File: src/rtl/toggle_merge_mealy.sv
// -----------------------------------------------------------------------------
// toggle_merge_mealy
//
// Purpose:
//   Receiving-side counterpart of a toggle. Two alternating 4-phase event
//   streams (channel 1 and channel 2) are merged into one output event stream.
//   The accepted order is Ri1+ -> Ri2+ -> Ri1- -> Ri2-, and the output
//   alternates Ro+, Ro-, Ro+, Ro-. Each input event that arrives before its
//   turn is held in a one-bit pending slot. It fires as soon as the FSM
//   expects it.
//
// Ports:
//   clk        system clock, all state on rising edge
//   reset      synchronous active-low reset (0 = reset)
//   Ri1_PLUS   single-cycle pulse, rising event on channel 1
//   Ri1_MINUS  single-cycle pulse, falling event on channel 1
//   Ri2_PLUS   single-cycle pulse, rising event on channel 2
//   Ri2_MINUS  single-cycle pulse, falling event on channel 2
//   Ro_PLUS    Mealy pulse, merged rising event (zero latency)
//   Ro_MINUS   Mealy pulse, merged falling event (zero latency)
//   Ro_level   registered level of the merged signal
//   cycles     completed 4-event cycles, wraps modulo 2^CNT_W
//   err        sticky protocol-violation flag (tied 0 without the macro)
//   err_cnt    dropped-event count, saturates at 255 (macro builds only)
//
// Optional feature macro: TOGGLE_MERGE_ERR_EN
//   Defined   : err is a sticky violation flag and the err_cnt port is present.
//   Undefined : err is tied to 0 and err_cnt does not exist. Duplicate events
//               are still dropped.
//
// States:
//   S0 | waiting for Ri1+, fires Ro+
//   S1 | waiting for Ri2+, fires Ro-
//   S2 | waiting for Ri1-, fires Ro+
//   S3 | waiting for Ri2-, fires Ro- and completes a cycle
// -----------------------------------------------------------------------------
module toggle_merge_mealy #(
    parameter int CNT_W = 8
) (
    input  logic             clk,
    input  logic             reset,
    input  logic             Ri1_PLUS,
    input  logic             Ri1_MINUS,
    input  logic             Ri2_PLUS,
    input  logic             Ri2_MINUS,
    output logic             Ro_PLUS,
    output logic             Ro_MINUS,
    output logic             Ro_level,
    output logic [CNT_W-1:0] cycles,
    output logic             err
`ifdef TOGGLE_MERGE_ERR_EN
    ,
    output logic [7:0]       err_cnt
`endif
);

    typedef enum logic [1:0] {
        S0 = 2'd0,
        S1 = 2'd1,
        S2 = 2'd2,
        S3 = 2'd3
    } state_t;

    state_t             r_state;
    state_t             w_next_state;
    logic [3:0]         r_pend;        // {2m, 1m, 2p, 1p}
    logic [3:0]         w_pend_next;
    logic [3:0]         w_in;
    logic [3:0]         w_eff;
    logic [1:0]         w_idx;
    logic               w_fire;
    logic               w_plus;
    logic               w_minus;
    logic               r_level;
    logic [CNT_W-1:0]   r_cycles;

    // The event bits are ordered so that a state's encoding is also the index
    // of the event that state expects.
    assign w_in  = {Ri2_MINUS, Ri1_MINUS, Ri2_PLUS, Ri1_PLUS};
    assign w_eff = w_in | r_pend;
    assign w_idx = r_state;

    always_ff @(posedge clk) begin
        if (!reset) begin
            r_state <= S0;
        end else begin
            r_state <= w_next_state;
        end
    end

    always_comb begin
        w_next_state = r_state;
        w_plus       = 1'b0;
        w_minus      = 1'b0;
        w_fire       = w_eff[w_idx];
        // An event that is already pending is not stored a second time. That
        // duplicate is dropped, including when it is the event firing now.
        w_pend_next  = r_pend | (w_in & ~r_pend);
        if (w_fire) begin
            w_pend_next[w_idx] = 1'b0;
            case (r_state)
                S0: begin w_next_state = S1; w_plus  = 1'b1; end
                S1: begin w_next_state = S2; w_minus = 1'b1; end
                S2: begin w_next_state = S3; w_plus  = 1'b1; end
                S3: begin w_next_state = S0; w_minus = 1'b1; end
                default: w_next_state = S0;
            endcase
        end
        // No output pulse is allowed in a reset cycle, whatever the inputs.
        Ro_PLUS  = w_plus  & reset;
        Ro_MINUS = w_minus & reset;
    end

    always_ff @(posedge clk) begin
        if (!reset) begin
            r_pend   <= '0;
            r_level  <= 1'b0;
            r_cycles <= '0;
        end else begin
            r_pend <= w_pend_next;
            if (w_plus) begin
                r_level <= 1'b1;
            end else if (w_minus) begin
                r_level <= 1'b0;
            end
            if (w_fire && r_state == S3) begin
                r_cycles <= r_cycles + CNT_W'(1);
            end
        end
    end

    assign Ro_level = r_level;
    assign cycles   = r_cycles;

`ifdef TOGGLE_MERGE_ERR_EN
    logic [3:0] w_dup;
    logic [2:0] w_dup_n;
    logic [8:0] w_cnt_sum;
    logic       r_err;
    logic [7:0] r_err_cnt;

    // Several channels can be duplicated in the same cycle. Each dropped event
    // is counted.
    always_comb begin
        w_dup     = w_in & r_pend;
        w_dup_n   = 3'(w_dup[0]) + 3'(w_dup[1]) + 3'(w_dup[2]) + 3'(w_dup[3]);
        w_cnt_sum = {1'b0, r_err_cnt} + 9'(w_dup_n);
    end

    always_ff @(posedge clk) begin
        if (!reset) begin
            r_err     <= 1'b0;
            r_err_cnt <= 8'd0;
        end else begin
            if (|w_dup) begin
                r_err <= 1'b1;
            end
            r_err_cnt <= (w_cnt_sum > 9'd255) ? 8'hFF : w_cnt_sum[7:0];
        end
    end

    assign err     = r_err;
    assign err_cnt = r_err_cnt;
`else
    assign err = 1'b0;
`endif

endmodule

File: config.mk
export PLATFORM = asap7
export DESIGN_NAME = toggle_merge_mealy
export DESIGN_NICKNAME = d
export VERILOG_FILES = /design/src/rtl/toggle_merge_mealy.sv
export SDC_FILE = /design/constraint.sdc
export NUM_CORES = 1
export LEC_CHECK = 0
export BUFFER_PORTS_ARGS = -buffer_cell BUFx4_ASAP7_75t_R
export CAP_MARGIN = 20
export CORE_MARGIN = 1
export CORE_UTILIZATION = 48
export CORNER = BC
export CTS_CLUSTER_DIAMETER = 15
export CTS_CLUSTER_SIZE = 10
export DETAILED_ROUTE_END_ITERATION = 6
export PLACE_DENSITY = 0.75
export SETUP_SLACK_MARGIN = 30.0
export SLEW_MARGIN = 20
export SYNTH_ARGS = -nofsm -noshare
export SYNTH_HDL_FRONTEND = slang
export SYNTH_SLANG_ARGS = --single-unit
File: constraint.sdc
# times in ps, capacitances in fF
create_clock -name clk -period 180 [get_ports clk]
set_clock_uncertainty 20 [all_clocks]
set_input_delay 9 -clock clk [delete_from_list [all_inputs] [get_ports clk]]
set_output_delay 9 -clock clk [all_outputs]
set_load 5 [all_outputs]
# Yosys cells after proc, flatten, opt, wreduce, memory -nomap -nowiden
# Index checks and enable logic that the tools add are counted.
totals:
  register_bits: 15
  latch_bits: 0
  ram_bits: 0
  rom_bits: 0
  input_bits: 6
  elab_cells: 36
  mem_count: 0
op_classes:
  addsub: 1
  n_mul: 0
  div_mod_pow: 0
  magnitude_cmp: 2
  eq_ne: 3
  n_shift: 0
  mux: 12
  n_bitwise: 8
  reduce_logical: 6
ops:
  columns: ["op", "count"]
  rows:
  - ["adder 8 x 1 -> 8 bit (second input constant)", 1]
  - ["AND 4 bit", 2]
  - ["2-to-1 mux 1 bit", 8]
  - ["NOT 4 bit", 2]
  - ["OR 4 bit", 2]
  - ["case mux 2 bit (4 select lines)", 1]
  - ["== test 2 bit (second input constant)", 2]
  - ["2-to-1 mux 4 bit", 1]
  - ["OR reduction 2 bit", 2]
  - ["less-than comparator 2 x 3 -> 1 bit (second input constant)", 1]
  - ["AND 1 bit", 2]
  - ["binary-select mux 1 bit (select 2 bit)", 1]
  - ["demux 1 bit (select 2 bit)", 1]
  - ["== test 2 x 1 -> 1 bit (second input constant)", 1]
  - ["greater-or-equal comparator 2 x 1 -> 1 bit (second input constant)", 1]
  - ["logical AND 1 bit", 2]
  - ["zero test 2 bit", 1]
  - ["nonzero test 2 bit", 1]

# Logic depth before layout (Yosys ltp)
# Gate-level depths: netlist (run 1).
depth:
  ltp_word: 7
  depth_mapped: 5
  mapped_depth_nobuf: 4

# Worst setup path before layout (run 1)
# Ideal clock, no wire load.
synth_path:
  path_kind: "register -> register"
  start: "register r_state[1]"
  end: "register r_cycles[7] (netlist: cycles[7])"
  setup_ps: 15.1
  arrival_time_ps: 144.6
  setup_slack_ps: 0.3
  path_stages_with_launch: 6
  synth_period_minus_slack_ps: 179.7
  path_cell_list: "DFFHQNx1 -> BUFx6f -> OR2x6 -> AOI211x1 -> AND5x1 -> OA21x2"
synth_via:
  elab_chain_cells: 3
  elab_cells_between_ends: 4
synth_rtl:
  columns: ["element", "line_no", "rtl"]
  rows:
  - ["start: declaration", "64", "state_t r_state;"]
  - ["start signal: assignment", "87", "r_state <= w_next_state;"]
  - ["binary-select mux 1 bit (select 2 bit)", "95", "w_fire = w_eff[w_idx];"]
  - ["2-to-1 mux 1 bit (not written as such)", "95", null]
  - ["logical AND 1 bit *", "126", "if (w_fire && r_state == S3) begin"]
  - ["end signal: assignment", "127", "r_cycles <= r_cycles + CNT_W'(1);"]
  - ["end: declaration", "75", "logic [CNT_W-1:0] r_cycles;"]
# Mark *: on every way between the ends. The rest lies on a longest branch, timed or not. The select of a mux whose other input is x is not followed.
# A chain may end at the register's enable or synchronous reset.

# Worst setup path in the final report (run 1)
layout_path:
  start: "register r_state[1]"
  end: "output port Ro_PLUS"
layout_via:
  elab_chain_cells: 5
  elab_cells_between_ends: 8
layout_rtl:
  columns: ["element", "line_no", "rtl"]
  rows:
  - ["== test 2 bit / zero test 2 bit (equally long branches)", "101", "case (r_state)"]
  - ["OR reduction 2 bit (no line)", null, null]
  - ["2-to-1 mux 1 bit", "101", null]
  - ["2-to-1 mux 1 bit *", "99", "if (w_fire) begin"]
  - ["AND 1 bit *", "110", "Ro_PLUS = w_plus & reset;"]
  - ["end: declaration", "46", "output logic Ro_PLUS,"]
# Marked as above.

==> results of run 1 <==
==> Yosys cell counts (all sizes together) <==
| cell | instances | area [sq um] |
|---|---|---|
| AND2 | 3 | 0.262 |
| AND3 | 4 | 0.350 |
| AND4 | 1 | 0.117 |
| AND5 | 1 | 0.117 |
| AO21 | 3 | 0.262 |
| AO211 | 1 | 0.233 |
| AO31 | 1 | 0.233 |
| AOI211 | 1 | 0.175 |
| BUF | 3 | 0.292 |
| DFFHQN | 15 | 4.37 |
| INV | 17 | 0.744 |
| NAND2 | 3 | 0.262 |
| NOR2 | 4 | 0.350 |
| OA21 | 4 | 0.408 |
| OA211 | 8 | 0.933 |
| OA31 | 2 | 0.437 |
| OAI21 | 2 | 0.233 |
| OR2 | 3 | 0.350 |
| OR3 | 4 | 0.350 |
| TIELO | 1 | 0.0437 |
| XNOR2 | 2 | 0.321 |
==> layer usage <==
layer,wire length [microns],up-vias,global-route usage,part of all wire
M1,-,358,-,-
M2,76,451,0.128,0.39
M3,93,34,0.112,0.48
M4,14,16,0.0231,0.072
M5,10,0,0.0325,0.052
M6,0,0,0,0
M7,0,-,0,0
==> per-stage QoR <==
step	utilization	worst slack [ps]	instance area (sq um)
finish	0.746	-18.2	16.1
global route	0.746	-22.3	16.1
CTS	0.742	-19.0	16.0
detailed placement	0.633	3.32	13.6
global placement	0.633	4.76	13.6
floorplan	-	0.953	10.9
==> state kept, by name, indices dropped and copies added, names as in the netlist <==
name / flops
Ro_level: 1
cycles: 8
r_pend: 4
r_state: 2
==> power groups by stage <==
stage | combinational, mW | sequential (mW) | clock, mW
global placement | 0.0749 | 0.150 | 0
floorplan | 0.0555 | 0.151 | 0
finish | 0.0992 | 0.144 | 0.0718
global route | 0.103 | 0.145 | 0.0755
CTS | 0.0986 | 0.145 | 0.0720
detailed placement | 0.0752 | 0.150 | 0
==> worst max-delay path by stage <==
stage                            startpoint                endpoint  slack, ps  cells after the start
floorplan           r_state[1]$_SDFFE_PN0P_  cycles[7]$_SDFFE_PN0P_          1                      5
global placement    r_state[1]$_SDFFE_PN0P_  cycles[7]$_SDFFE_PN0P_          5                      4
detailed placement  r_state[1]$_SDFFE_PN0P_  cycles[7]$_SDFFE_PN0P_          3                      4
CTS                 r_state[1]$_SDFFE_PN0P_                 Ro_PLUS        -19                      6
global route        r_state[1]$_SDFFE_PN0P_                 Ro_PLUS        -22                      6
finish              r_state[1]$_SDFFE_PN0P_                 Ro_PLUS        -18                      6
==> worst reg2reg max path, stage by stage (launching register included) <==
cell and delay (ps):
DFFHQNx1 43, BUFx3 17, OR2x6 18, BUFx6f 13, AOI211x1 20, BUFx3 20
XNOR2x2 20, AND2x2 14
==> final cells by class <==
class	instances	share of cell area
clock buffer	4	0.0181
timing repair buffer	41	0.252
tie	1	0.00272
inverter	17	0.0471
multi-input combinational	47	0.347
tap	34	0.0616
sequential	15	0.272
==> cell families (layout without fill, tap and decap cells) <==
logic type	count (synthesis)	count (layout)	share of synthesized area
compound gates	22	22	0.269
buf+inv	20	62	0.0954
xor+xnor	2	2	0.0296
simple gates	23	23	0.199
flops	15	15	0.403
other cells	1	1	0.00403
==> repair_timing <==
action | 4_1_cts | 5_1_grt
setup buffers | 11 | 1
gates resized for setup | 12 | 1
pin swaps | 12 | 6
hold buffers | 9 | 0
setup endpoints to repair | 12 | 14
hold endpoints to repair | 15 | 0
==> results.toml, run 1 <==
[status]
status = "finished with violations"
violations = "setup timing"

[routing]
num_vias = 859
drt_first_pass_iters = 2
ant_nets = 0
drtIter0Drc = 13
avgViaCountPerCell = 5.40
routed_wl_microns = 194
wire_per_inst_microns = 1.22
remaining_drc_errors = 0

[logic_synthesis]
syn_area_per_cell_sq_um = 0.131
syn_area_sq_um = 10.8
ys_seq_area_frac = 0.403
synth-seq-cells = 15
yosysUniqueCellTypes = 23
synth_fp_nets = 89
syn_inst = 83
yosysWarnings = 1

[clock_tree]
cts_tree = "built"
cts_num_sinks = 15
clk_pin_slew_ps = 20
clk_latency_ps = 32
cts_buffers = 3
root_buffer = "BUFx2"
htreeDepth = 1
cts_max_path_buffers = 2

[sta]
final.period_utilization = 1.10
setup_slack_ps = -18.2
tns_ps = -80.4
final_hold_viol_count = 0
clock.fmax_mhz = 5050
min_period_ps = 198
rsz0062_at_grt = "true"
holdWs_ps = 0.606
worst_pin_slew_ps = 43.5
setup_violations = 9
maxSlewViolCount = 0
relSlewSlack = 0.864

[worst_setup_path]
cp.buffers_inverters = 3
slowest_delay_ps = 44
cp-end-kind = "output pin"
critPathKind = "reg -> out"
start_kind = "flop"
crit_path_frequent_cell = "BUFx6f"
r2r_slack_ps = -11
r2r_end = "cycles[2]$_SDFFE_PN0P_"
reg2regPathDepth = 7
worst_ep_arrival_time_ps = 169
cp_data_required_time_ps = 151
crit_chain = "BUFx6f > INVx2 > OR3x1 > OA211x2 > AND2x4 > BUFx6f"
crit_family = "flip-flops"
cp_slowest_cell = "DFFHQNx1"
r2r-start = "r_state[1]$_SDFFE_PN0P_"
crit_fanout = 2

[finish]
stdcell_count = 159
area.sequential_sq_um = 4.37
drive_above_1_share = 0.592
diodes = 0
nNetsFinal = 132
nFillCells = 113
area_growth_pct = 48.4
final_common_cell = "INVx1"
mostFrequentLayoutCells = "INVx1, DFFHQNx1, BUFx2, BUFx4, BUFx3"
multi_input_area_sq_um = 5.58

[power]
p_sw_mw = 0.0905
p_per_area_mw_per_mm2 = 19600
leakage_nw = 11.7
internal_power_mw = 0.225
switching_share = 0.287
vdd_drop_max_v = 0.00854
pwr-share-seq = 0.458
finalPower_mw = 0.315
combPwrFrac = 0.314
clock_power_share = 0.228

[die]
row_count = 17
die_x_microns = 6.75
dieHeight_microns = 6.75
core_area_sq_um = 21.6
pin_count = 18
die-area_sq_um = 45.6
start_util = 0.503

[hold_path]
hp-start = "reset"
hold_path.class = "in -> reg"
min_to = "r_pend[2]$_SDFF_PN0_"
hold_depth = 3

[place]
dpl.cell_count = 134
portBuffers = 16
place.gp.congestion = 0.476
dp_hpwl_microns = 130

[grt]
grt_pass1_vias = 844
grt_first_pass_wirelength_microns = 332
grt-ovfl-total = 0
grt.total_usage = 0.0599
grt_max_degree = 10

[flow_run]
cap_violations = 0
Note: power is estimated with default switching activity, not from simulation.
==> run 2: changes to the inputs <==
--- a/config.mk
+++ b/config.mk
@@ -7,13 +7,15 @@
 export LEC_CHECK = 0
 export BUFFER_PORTS_ARGS = -buffer_cell BUFx4_ASAP7_75t_R
 export CAP_MARGIN = 20
-export CORE_MARGIN = 1
+export CORE_MARGIN = 1.2
 export CORE_UTILIZATION = 48
 export CORNER = BC
 export CTS_CLUSTER_DIAMETER = 15
 export CTS_CLUSTER_SIZE = 10
 export DETAILED_ROUTE_END_ITERATION = 6
+export GPL_ROUTABILITY_DRIVEN = 1
 export PLACE_DENSITY = 0.75
+export RECOVER_POWER = 25
 export SETUP_SLACK_MARGIN = 30.0
 export SLEW_MARGIN = 20
 export SYNTH_ARGS = -nofsm -noshare
==> run 2 against run 1 <==
Net effect:
- first-iteration DRC count is 92% lower
- setup slack worse by 0.13 ps
- sequential cell count stayed put
- combinational power hardly changed
- the run still ends with setup timing unresolved
- power is 11% higher
- highest routed layer unchanged
- count of clock-buffer cells in the layout stayed put
- worst hold slack better by 0.20 ps
- critical path type unchanged
==> results.toml, run 2 (synthesis gave the netlist of run 1 again) <==
[status]
status = "finished with violations"
violations = "setup timing"

[flow_run]
cap_violations = 0

[routing]
drt_first_pass_iters = 2
num_vias = 901
avgViaCountPerCell = 5.53
wire_per_inst_microns = 1.39
ant_nets = 0
drtIter0Drc = 1
remaining_drc_errors = 0
routed_wl_microns = 226

[worst_setup_path]
cp-end-kind = "output pin"
cp_slowest_cell = "DFFHQNx1"
cp_data_required_time_ps = 151
start_kind = "flop"
slowest_delay_ps = 43
worst_ep_arrival_time_ps = 169
crit_fanout = 2
crit_chain = "BUFx3 > OR2x6 > AO21x2 > OA21x2 > NOR2x2 > BUFx6f"
critPathKind = "reg -> out"

[place]
portBuffers = 16
dp_hpwl_microns = 146
dpl.cell_count = 135
place.gp.congestion = 0.484
post-place-ws_ps = 5.11

[sta]
relSlewSlack = 0.866
setup_slack_ps = -18.3
final.period_utilization = 1.10
worst_pin_slew_ps = 42.9
tns_ps = -95.6
holdWs_ps = 0.808
min_period_ps = 198
setup_violations = 9
rsz0062_at_grt = "true"
maxSlewViolCount = 0
clock.fmax_mhz = 5040
final_hold_viol_count = 0

[finish]
drive_above_1_share = 0.612
area_growth_pct = 53.6
fin_util = 0.773
stdcell_count = 163
nNetsFinal = 136
largest_reg_flops = 8
diodes = 0
nFillCells = 106
mostFrequentLayoutCells = "DFFHQNx1, INVx1, BUFx3"

[grt]
grt_first_pass_wirelength_microns = 368
grt_max_degree = 10
grt-ovfl-total = 0
grt_pass1_vias = 872
grt.total_usage = 0.0577

[hold_path]
hold_path.class = "in -> reg"

[clock_tree]
htreeDepth = 1
cts_tree = "built"
clk_pin_slew_ps = 20
cts_max_path_buffers = 2
clk_latency_ps = 33
root_buffer = "BUFx2"
cts_buffers = 3
cts_num_sinks = 15

[power]
vdd_drop_max_v = 0.00865
leakage_nw = 12.5
p_per_area_mw_per_mm2 = 20900

[die]
dieHeight_microns = 7.15
die_x_microns = 7.15
row_count = 17
core_area_sq_um = 21.6
start_util = 0.503
die-area_sq_um = 51.2
pin_count = 18
==> run 2: changes by cell type in the layout (fill, tap and decap cells not counted), sizes merged <==
cell / before / now
BUF: 45 / 49
==> run 2: final timing paths <==
path	cells after the start	endpoint	slack, ps	start
worst min-delay path	5	r_state[1]$_SDFFE_PN0P_	0.8	Ri2_PLUS
worst min register to register	2	r_pend[0]$_SDFF_PN0_	33	r_pend[0]$_SDFF_PN0_
worst max register to register	7	cycles[2]$_SDFFE_PN0P_	-13	r_state[1]$_SDFFE_PN0P_
worst max-delay path	6	Ro_MINUS	-18	r_state[1]$_SDFFE_PN0P_
==> run 2: per-layer routing <==
layer	wire [microns]	part of all wire	vias to the layer above	track usage
M1	-	-	366	-
M2	86	0.38	480	0.112
M3	109	0.48	37	0.115
M4	19	0.084	18	0.0231
M5	10	0.044	0	0.0314
M6	0	0	0	0
M7	0	0	-	0
==> run 2: through the flow <==
stage | total power, mW | cell area [sq um]
after floorplan | 0.206 | 10.9
after global placement | 0.225 | 13.7
after detailed placement | 0.225 | 13.7
after CTS | 0.346 | 15.9
after global routing | 0.359 | 16.7
final | 0.349 | 16.7
==> run 2: worst max-delay path, delay by kind of cell (launching register included) <==
family                 cells  cell delay, ps
buffers and inverters      2              31
AOI/OAI and AO/OA          2              35
and+or+nand+nor            2              26
DFF                        1              43
==> run 2: final cells by class <==
class | instances | area [sq um] | area share
Clock buffer | 4 | 0.452 | 0.0271
Sequential cell | 15 | 4.37 | 0.262
Tie cell | 1 | 0.0437 | 0.00262
Multi-Input combinational cell | 47 | 5.58 | 0.335
Inverter | 17 | 0.773 | 0.0464
Tap cell | 34 | 0.991 | 0.0595
Timing Repair Buffer | 45 | 4.45 | 0.267
==> run 2: power by group <==
group	total [mW]	switching [mW]	internal [mW]
logic	0.101	0.0444	0.0563
clock network	0.104	0.0441	0.0599
registers	0.144	0.00521	0.139
total	0.349	0.0937	0.255
==> run 2: what timing repair did <==
item | CTS | global route
pin swaps | 4 | 5
setup endpoints to repair | 14 | 18
hold buffers | 10 | 0
gates resized for setup | 13 | 5
setup buffers | 7 | 7
hold endpoints to repair | 15 | 0
==> run 3: changes to the inputs <==
--- a/config.mk
+++ b/config.mk
@@ -8,7 +8,7 @@
 export BUFFER_PORTS_ARGS = -buffer_cell BUFx4_ASAP7_75t_R
 export CAP_MARGIN = 20
 export CORE_MARGIN = 1.2
-export CORE_UTILIZATION = 48
+export CORE_UTILIZATION = 50
 export CORNER = BC
 export CTS_CLUSTER_DIAMETER = 15
 export CTS_CLUSTER_SIZE = 10
==> constraint.sdc (replaced) <==
# times in ps, capacitances in fF
create_clock -name clk -period 220 [get_ports clk]
set_clock_uncertainty 20 [all_clocks]
set_input_delay 11 -clock clk [delete_from_list [all_inputs] [get_ports clk]]
set_output_delay 11 -clock clk [all_outputs]
set_load 5 [all_outputs]
==> run 3 against run 2 <==
Net effect:
- the flow now finishes without violations
- highest routed layer unchanged
- final cell count is 9.2% lower
- power decreased by 28%
- largest power group unchanged
- count of clock-buffer cells in the layout unchanged
- critical path type unchanged
- global-route usage shrank 0.40 points
- critical path depth unchanged
==> results.toml, run 3 (synthesis gave the netlist of run 1 again) <==
[status]
status = "complete, no violations"

[flow_run]
cap_violations = 0

[grt]
grt_first_pass_wirelength_microns = 332
grt-ovfl-total = 0
grt_pass1_vias = 805
grt_max_degree = 10
grt.total_usage = 0.0537

[worst_setup_path]
worst_ep_arrival_time_ps = 164
crit_chain = "BUFx2 > BUFx2 > NAND2x2 > OA21x2 > NOR2x1 > BUFx6f"
r2r_slack_ps = 42
r2r_end = "cycles[7]$_SDFFE_PN0P_"
cp_slowest_cell = "DFFHQNx1"
cp.buffers_inverters = 3
r2r-start = "r_state[1]$_SDFFE_PN0P_"
crit_family = "buffers and inverters"
critPathKind = "reg -> out"
slowest_delay_ps = 43
endpoint = "Ro_MINUS"
crit_path_frequent_cell = "BUFx2"
cp_data_required_time_ps = 189
critPathLaunch = "r_state[1]$_SDFFE_PN0P_"
crit_fanout = 3
start_kind = "flop"
cp.depth = 6
cp-end-kind = "output pin"
reg2regPathDepth = 4

[finish]
diodes = 0
largest_reg_flops = 8
final_common_cell = "INVx1"
drive_above_1_share = 0.560
area_growth_pct = 36.8
mostFrequentLayoutCells = "INVx1, BUFx2, DFFHQNx1, BUFx4, OA211x2"
fin_util = 0.749
finalInstanceArea_sq_um = 14.8
nNetsFinal = 123

[routing]
drt_first_pass_iters = 2
wl_m4_microns = 16
m2Wirelength_microns = 81
remaining_drc_errors = 0
num_vias = 810
m3_length_microns = 85
ant_nets = 0
wire_per_inst_microns = 1.32
avgViaCountPerCell = 5.47
drtIter0Drc = 20
routed_wl_microns = 195

[sta]
final.period_utilization = 0.888
worst_pin_slew_ps = 58.7
setup_violations = 0
rsz0062_at_grt = "true"
tns_ps = 0
clock.fmax_mhz = 5120
final_hold_viol_count = 0
holdWs_ps = 2.87
relSlewSlack = 0.817
maxSlewViolCount = 0
min_period_ps = 195

[power]
leakage_nw = 9.53
vdd_drop_max_v = 0.00727
p_per_area_mw_per_mm2 = 16900

[clock_tree]
cts_tree = "built"
htreeDepth = 1
cts_buffers = 3
cts_num_sinks = 15
cts_max_path_buffers = 2
root_buffer = "BUFx2"
clk_pin_slew_ps = 19
clk_latency_ps = 32

[place]
place.gp.congestion = 0.466
place_area_sq_um = 13.2
portBuffers = 16
dp_hpwl_microns = 139

[die]
row_count = 16
pin_count = 18
dieHeight_microns = 7.06
core_area_sq_um = 19.8
die_x_microns = 7.06
die-area_sq_um = 49.8
start_util = 0.547

[hold_path]
hold_path.class = "in -> reg"
==> run 3: cell types whose count changed in the layout (fill, tap and decap cells not counted), sizes merged <==
| cell | previous run | this run |
|---|---|---|
| BUF | 49 | 36 |
==> run 3: stage by stage <==
step,instances,setup slack [ps],total power [mW]
after detailed placement,129,33.8,0.179
after floorplan,83,40.3,0.168
after global routing,148,17.2,0.258
after CTS,148,28.6,0.254
after global placement,129,37.1,0.179
final,148,24.6,0.251
==> run 3: report_power, final <==
group	switching [mW]	internal (mW)	leakage (nW)	total [mW]
Combinational	0.0338	0.0419	6.88	0.0756
Sequential	0.00430	0.115	2.48	0.119
Clock	0.0322	0.0242	0.174	0.0564
Total	0.0703	0.181	9.53	0.251
==> run 3: worst reg2reg max path, stage by stage, from the launching register on <==
cell and delay (ps):
DFFHQNx1 43, OR2x4 29, AOI211x1 29, AND5x1 35, OA21x2 16
==> run 3: worst min path at each step <==
stage / slack [ps] / to / cells after the start / start
global route: 2 / r_pend[0]$_SDFF_PN0_ / 3 / reset
detailed placement: 19 / cycles[6]$_SDFFE_PN0P_ / 2 / reset
global placement: 19 / r_state[1]$_SDFFE_PN0P_ / 2 / reset
floorplan: 2 / r_pend[0]$_SDFF_PN0_ / 1 / Ri1_PLUS
CTS: 3 / r_pend[1]$_SDFF_PN0_ / 3 / reset
finish: 3 / r_pend[0]$_SDFF_PN0_ / 3 / reset
==> run 3: repair_timing <==
| action | CTS | global route |
|---|---|---|
| endpoints found under the setup margin | 2 | 2 |
| hold endpoints to repair | 15 | 0 |
| pin swaps | 3 | 1 |
| hold buffers | 9 | 0 |
| resized for setup | 10 | 1 |
| setup buffers | 6 | 0 |
==> run 3: cell type report <==
type                       count  area [sq um]
clock buffer                   4         0.292
fill                         104          4.99
inverter                      17         0.758
multi-input combinational     47          5.47
sequential                    15          4.39
tap                           32         0.933
tie                            1        0.0437
timing repair buffer          32          2.96
==> run 3: layer usage <==
| metal | GRT usage | up-vias | part of all wire |
|---|---|---|---|
| M3 | 0.0951 | 45 | 0.44 |
| M4 | 0.0258 | 16 | 0.082 |
| M7 | 0 | - | 0 |
| M5 | 0.0350 | 0 | 0.056 |
| M1 | - | 340 | - |
| M2 | 0.110 | 409 | 0.42 |
| M6 | 0 | 0 | 0 |
